**src/rtl/associate_trainer.sv**
```systemverilog
// Training sequencer for the associate unit: EPOCHS learning passes over a stored table, then one scored pass.
// Per sample: at least 4 cycles in training and 2 in evaluation; every channel waits on its partner with valid and data held.
module associate_trainer #(
  parameter int unsigned N         = 2,
  parameter int unsigned ARG_WIDTH = 8,
  parameter int unsigned RES_WIDTH = 16,
  parameter int unsigned ERR_WIDTH = 16,
  parameter int unsigned FBK_WIDTH = 16,
  parameter int unsigned SAMPLES   = 4,
  parameter int unsigned EPOCHS    = 25,
  parameter logic [RES_WIDTH-1:0] ACT_HI = 'h00ff,
  localparam int unsigned AW = (SAMPLES > 1) ? $clog2(SAMPLES) : 1,
  localparam int unsigned MW = $clog2(SAMPLES + 1),
  localparam int unsigned EW = (EPOCHS > 1) ? $clog2(EPOCHS) : 1
) (
  input  logic                     clk,
  input  logic                     rst,
  input  logic                     ld_en,
  input  logic [AW-1:0]            ld_addr,
  input  logic [N*ARG_WIDTH-1:0]   ld_arg,
  input  logic [RES_WIDTH-1:0]     ld_tgt,
  input  logic                     start,
  output logic                     busy,
  output logic                     done,
  output logic                     pass,
  output logic [MW-1:0]            mismatches,
  output logic                     en,
  output logic                     arg_valid,
  input  logic                     arg_ready,
  output logic [N*ARG_WIDTH-1:0]   arg_data,
  input  logic                     res_valid,
  output logic                     res_ready,
  input  logic [RES_WIDTH-1:0]     res_data,
  output logic                     err_valid,
  input  logic                     err_ready,
  output logic [ERR_WIDTH-1:0]     err_data,
  input  logic                     fbk_valid,
  output logic                     fbk_ready,
  input  logic [N*FBK_WIDTH-1:0]   fbk_data
);

  localparam int unsigned LAST_EP = (EPOCHS > 0) ? EPOCHS - 1 : 0;

  typedef enum logic [2:0] {
    S_IDLE,
    S_TRN_ARG,
    S_TRN_RES,
    S_TRN_ERR,
    S_TRN_FBK,
    S_EVL_ARG,
    S_EVL_RES,
    S_DONE
  } state_t;

  state_t                   state_q, state_d;
  logic [AW-1:0]            idx_q, idx_d;
  logic [EW-1:0]            epoch_q, epoch_d;
  logic [MW-1:0]            mismatches_q, mismatches_d;
  logic                     busy_q, busy_d;
  logic                     done_q, done_d;
  logic                     pass_q, pass_d;
  logic                     en_q, en_d;
  logic                     arg_valid_q, arg_valid_d;
  logic [N*ARG_WIDTH-1:0]   arg_data_q, arg_data_d;
  logic                     res_ready_q, res_ready_d;
  logic                     err_valid_q, err_valid_d;
  logic [ERR_WIDTH-1:0]     err_data_q, err_data_d;
  logic                     fbk_ready_q, fbk_ready_d;

  logic [N*ARG_WIDTH-1:0]   tbl_arg [SAMPLES];
  logic [RES_WIDTH-1:0]     tbl_tgt [SAMPLES];

  logic                     ld_ok;
  logic                     arg_xfer, res_xfer, err_xfer, fbk_xfer;
  logic                     last_idx, last_epoch;
  logic                     load_arg;
  logic [RES_WIDTH-1:0]     act;
  logic [ERR_WIDTH-1:0]     tgt_ext, act_ext, err_calc;
  logic [N*ARG_WIDTH-1:0]   next_arg;
  logic                     unused_fbk;

  // The feedback vector only completes the handshake; its contents are not needed here.
  assign unused_fbk = ^fbk_data;

  assign ld_ok    = ld_en && !busy_q && (32'(ld_addr) < SAMPLES);
  assign arg_xfer = arg_valid_q && arg_ready;
  assign res_xfer = res_ready_q && res_valid;
  assign err_xfer = err_valid_q && err_ready;
  assign fbk_xfer = fbk_ready_q && fbk_valid;

  assign last_idx   = (idx_q == AW'(SAMPLES - 1));
  assign last_epoch = (epoch_q == EW'(LAST_EP));

  // Threshold the response, then signed error against the stored target (wraps, no saturation).
  assign act      = res_data[RES_WIDTH-1] ? '0 : ACT_HI;
  assign tgt_ext  = ERR_WIDTH'($signed(tbl_tgt[idx_q]));
  assign act_ext  = ERR_WIDTH'($signed(act));
  assign err_calc = tgt_ext - act_ext;

  always_ff @(posedge clk) begin
    if (ld_ok) begin
      tbl_arg[ld_addr] <= ld_arg;
      tbl_tgt[ld_addr] <= ld_tgt;
    end
  end

  always_comb begin
    state_d      = state_q;
    idx_d        = idx_q;
    epoch_d      = epoch_q;
    mismatches_d = mismatches_q;
    err_data_d   = err_data_q;
    load_arg     = 1'b0;
    next_arg     = '0;

    unique case (state_q)
      S_IDLE, S_DONE: begin
        if (start) begin
          state_d      = (EPOCHS == 0) ? S_EVL_ARG : S_TRN_ARG;
          idx_d        = '0;
          epoch_d      = '0;
          mismatches_d = '0;
          load_arg     = 1'b1;
        end
      end
      S_TRN_ARG: if (arg_xfer) state_d = S_TRN_RES;
      S_TRN_RES: begin
        if (res_xfer) begin
          err_data_d = err_calc;
          state_d    = S_TRN_ERR;
        end
      end
      S_TRN_ERR: if (err_xfer) state_d = S_TRN_FBK;
      S_TRN_FBK: begin
        if (fbk_xfer) begin
          load_arg = 1'b1;
          if (last_idx) begin
            idx_d = '0;
            if (last_epoch) begin
              state_d = S_EVL_ARG;
            end else begin
              epoch_d = epoch_q + EW'(1);
              state_d = S_TRN_ARG;
            end
          end else begin
            idx_d   = idx_q + AW'(1);
            state_d = S_TRN_ARG;
          end
        end
      end
      S_EVL_ARG: if (arg_xfer) state_d = S_EVL_RES;
      S_EVL_RES: begin
        if (res_xfer) begin
          if (err_calc != '0) mismatches_d = mismatches_q + MW'(1);
          if (last_idx) begin
            state_d = S_DONE;
          end else begin
            idx_d    = idx_q + AW'(1);
            state_d  = S_EVL_ARG;
            load_arg = 1'b1;
          end
        end
      end
      default: state_d = S_IDLE;
    endcase

    // A load accepted in the same cycle as start must be seen by the first arg.
    if (ld_ok && (ld_addr == idx_d)) next_arg = ld_arg;
    else                             next_arg = tbl_arg[idx_d];
    arg_data_d = load_arg ? next_arg : arg_data_q;

    busy_d      = (state_d != S_IDLE) && (state_d != S_DONE);
    done_d      = (state_d == S_DONE);
    pass_d      = (state_d == S_DONE) && (mismatches_d == '0);
    en_d        = (state_d == S_TRN_ARG) || (state_d == S_TRN_RES) ||
                  (state_d == S_TRN_ERR) || (state_d == S_TRN_FBK);
    arg_valid_d = (state_d == S_TRN_ARG) || (state_d == S_EVL_ARG);
    res_ready_d = (state_d == S_TRN_RES) || (state_d == S_EVL_RES);
    err_valid_d = (state_d == S_TRN_ERR);
    fbk_ready_d = (state_d == S_TRN_FBK);
  end

  always_ff @(posedge clk or negedge rst) begin
    if (!rst) begin
      state_q      <= S_IDLE;
      idx_q        <= '0;
      epoch_q      <= '0;
      mismatches_q <= '0;
      busy_q       <= 1'b0;
      done_q       <= 1'b0;
      pass_q       <= 1'b0;
      en_q         <= 1'b0;
      arg_valid_q  <= 1'b0;
      arg_data_q   <= '0;
      res_ready_q  <= 1'b0;
      err_valid_q  <= 1'b0;
      err_data_q   <= '0;
      fbk_ready_q  <= 1'b0;
    end else begin
      state_q      <= state_d;
      idx_q        <= idx_d;
      epoch_q      <= epoch_d;
      mismatches_q <= mismatches_d;
      busy_q       <= busy_d;
      done_q       <= done_d;
      pass_q       <= pass_d;
      en_q         <= en_d;
      arg_valid_q  <= arg_valid_d;
      arg_data_q   <= arg_data_d;
      res_ready_q  <= res_ready_d;
      err_valid_q  <= err_valid_d;
      err_data_q   <= err_data_d;
      fbk_ready_q  <= fbk_ready_d;
    end
  end

  assign busy       = busy_q;
  assign done       = done_q;
  assign pass       = pass_q;
  assign mismatches = mismatches_q;
  assign en         = en_q;
  assign arg_valid  = arg_valid_q;
  assign arg_data   = arg_data_q;
  assign res_ready  = res_ready_q;
  assign err_valid  = err_valid_q;
  assign err_data   = err_data_q;
  assign fbk_ready  = fbk_ready_q;

endmodule

```
**config.mk**
```make
export PLATFORM = ihp-sg13g2
export DESIGN_NAME = associate_trainer
export DESIGN_NICKNAME = d
export VERILOG_FILES = /design/src/rtl/associate_trainer.sv
export SDC_FILE = /design/constraint.sdc
export NUM_CORES = 1
export LEC_CHECK = 0
export BUFFER_PORTS_ARGS = -buffer_cell sg13g2_buf_2
export CAP_MARGIN = 30
export CORE_MARGIN = 25
export CORE_UTILIZATION = 58
export CTS_BUF_LIST = sg13g2_buf_4 sg13g2_buf_8
export DETAILED_ROUTE_END_ITERATION = 6
export GPL_TIMING_DRIVEN = 1
export PLACE_DENSITY = 0.83
export SLEW_MARGIN = 5
export SYNTH_ARGS = -nofsm -noshare
export SYNTH_HDL_FRONTEND = slang
export SYNTH_SLANG_ARGS = --single-unit
export TNS_END_PERCENT = 30
```
**constraint.sdc**
```tcl
create_clock -name clk -period 1.9 [get_ports clk]
set_input_delay 0.19 -clock clk [delete_from_list [all_inputs] [get_ports clk]]
set_output_delay 0.19 -clock clk [all_outputs]
set_load 0.05 [all_outputs]
```
==> flow_summary.json <==
{
  "hold_path.class": "input pin to flip-flop",
  "synth.area.top_cells": "dfrbpq_1 (57%), mux2_1 (8.2%), mux4_1 (7.9%)",
  "cp_cell_sequence": "buf_1 > mux4_1 > nand4_1 > o21ai_1 > a21oi_2 > nor4_1 > a21o_1",
  "die-area_mm2": 0.04563,
  "status": "complete, but fails checks",
  "nets": 1133,
  "cts.sinks": 181,
  "io_pins": 133,
  "synth.avg_cell_area_um2": 20.56,
  "drt_iter0_drc": 335,
  "fp.dieW_um": 213.6,
  "start_util": 0.6009,
  "drv_fanout": 1,
  "drive_gt1_frac": 0.1530,
  "die_h_um": 213.6,
  "clk_latency_ps": 310,
  "num_vias": 6084,
  "gr-total-overflow": 0,
  "post-place-cells": 992,
  "routed_wl_um": 27080,
  "clkTransAtPathRegs_ps": 30,
  "diodes": 0,
  "maxCapViolations": 0,
  "grt_pass1_wl_um": 42570,
  "grt_pass1_vias": 6340,
  "cts_htree_levels": 5,
  "ys_warn_count": 1,
  "mappedNetlistArea_mm2": 0.01552,
  "drv_slew": 0,
  "power.density_mw_per_mm2": 768.4,
  "syn2layout_area_growth_pct": 19.06,
  "cts_setup_buffers": 0,
  "required_ps": 2080,
  "hold_violations": 0,
  "cpPeakStageDelay_ps": 270,
  "rsz0062_at_grt": "no",
  "tightest_slew_ps": 342.7,
  "n_tap_cell": 0,
  "max-vdd-ir-drop_uv": 12930,
  "switchingPower_uw": 3378,
  "via_per_inst": 5.783,
  "synth.top_cell.area_share": 0.5712,
  "violations": "fanout limit",
  "fin_crit_sh": 0.9330,
  "cts_made_buffers": 49,
  "port-buffer-count": 85,
  "leakage_uw": 0.5854,
  "power.internal_uw": 10820,
  "synth.ff_latch_count": 181,
  "final_util": 0.7155,
  "cp.arrival_ps": 1960,
  "netlist_instances": 755,
  "clockRootBuffer": "buf_8",
  "final_cell_mix": "dfrbpq_1 (181), tiehi (128), buf_2 (98), o21ai_1 (97)",
  "gp_congestion": 0.5125,
  "startpoint_type": "flip-flop",
  "core_area_mm2": 0.02583,
  "route.detailed.drc": 0,
  "crit_fanout": 5,
  "holdWs_ps": 73.64,
  "instances_no_fill": 1052,
  "drt_pass1_iterations": 5,
  "switching_share": 0.2379,
  "min_period_ps": 1773,
  "setup-tns-final_ps": 0,
  "clockBufferDepth": 3,
  "grt_use_total": 0.08054,
  "ys.flop_type": "dfrbpq_1",
  "clockPowerShare": 0.211,
  "worst_slew_margin_rel": 0.8633,
  "setup_ws_ps": 127.3,
  "pwr-share-seq": 0.564,
  "wl_per_cell_um": 25.74,
  "crit_slowest_cell": "mux4_1",
  "cts_tree": "built",
  "critPathKind": "flip-flop to flip-flop",
  "ys_types": 39,
  "row_count": 42,
  "layout_commonest_cell": "dfrbpq_1",
  "antenna_found_initial": 0,
  "final_antenna_net_count": 0,
  "grt_max_degree": 17,
  "power.share.combinational": 0.225,
  "hpwlAfterDp_um": 20660,
  "fin_skew_ps": 6.588,
  "yosysTopAreaCell": "dfrbpq_1",
  "worstSetupEndpointType": "flip-flop",
  "max_freq_mhz": 564.1,
  "pre_cts_ws_ps": 123.4,
  "setup_violations": 0,
  "synth_seq_area_share": 0.5712
}
[power by group through the flow]
stage / registers (uW) / clock network, uW / logic [uW]
after floorplan: 8480 / 0 / 1850
after global placement: 7990 / 0 / 3090
after detailed placement: 8040 / 0 / 3180
after CTS: 8010 / 3030 / 3210
after global routing: 8120 / 3210 / 3480
final: 8010 / 3000 / 3200
[registers in the layout, indices dropped and copies added (netlist names)]
name,cells
tbl_arg,64
done,1
en,1
mismatches,3
tbl_tgt,64
err_valid,1
state_q,3
fbk_ready,1
pass,1
idx_q,2
arg_data,16
res_ready,1
busy,1
epoch_q,5
arg_valid,1
err_data,16
[synth_stat cells (all sizes together), types with 8 or more instances]
library cell  instances
xor2                  8
nand2                87
nor2                 28
mux2                 71
dfrbpq              181
nor3                 12
buf                  48
and2                 10
a22oi                18
nand3                13
o21ai                97
a21oi                23
inv                  76
mux4                 32
nor2b                 9
[per-layer routing]
metal / global-route usage / routed length [um] / up-vias
Metal5: 0 / 0 / -
Metal2: 0.2137 / 15210 / 2727
Metal1: - / - / 3220
Metal3: 0.1177 / 11000 / 137
Metal4: 0.001547 / 881 / 0
[metrics by stage]
stage          instance area, um^2  power, uW
2_1_floorplan                16450      10330
3_3_place_gp                 17260      11080
3_5_place_dp                 17260      11220
4_1_cts                      18480      14250
5_1_grt                      18480      14810
6_report                     18480      14200
[worst max-delay path: cells and delay by family (launching register included)]
| kind | cells | cell delay [ps] |
|---|---|---|
| muxes | 1 | 270 |
| AOI/OAI and AO/OA | 3 | 540 |
| and+or+nand+nor | 2 | 430 |
| buffers and inverters | 1 | 210 |
| DFF | 1 | 210 |
[final timing paths]
check	startpoint	to	slack, ps	cells after the start
setup / recovery	idx_q[0]	pass	130	7
hold / removal	ld_arg[13]	tbl_arg[1][13]	70	3
setup reg to reg	idx_q[0]	pass	130	7
hold reg to reg	tbl_arg[2][15]	tbl_arg[2][15]	300	2
max in group asynchronous	rst	arg_data[7]	1260	3
min in group asynchronous	rst	err_data[14]	110	1
[repair_timing]
| action | 4_1_cts | 5_1_grt |
|---|---|---|
| hold buffers | 0 | 0 |
| resized for setup | 0 | 2 |
| endpoints found under the setup margin | 0 | 6 |
[logic make-up (layout without fill, tap and decap cells)]
family | Yosys count | count (layout) | synth area share
simple gates | 187 | 187 | 0.1018
flops | 181 | 181 | 0.5712
compound gates | 145 | 145 | 0.08960
buf+inv | 124 | 294 | 0.06218
mux | 103 | 103 | 0.1616
xor+xnor | 14 | 14 | 0.01309
other cells | 1 | 128 | 0.0004675
[layout make-up]
type / instances / area [um^2]
Clock inverter: 11 / 59.88
Tie cell: 128 / 929.0
Timing Repair Buffer: 158 / 1372
Multi-Input combinational cell: 449 / 5686
Inverter: 76 / 413.7
Clock buffer: 49 / 1156
Fill cell: 1111 / 7350
Sequential cell: 181 / 8867
Power figures use the tool's default switching activity.
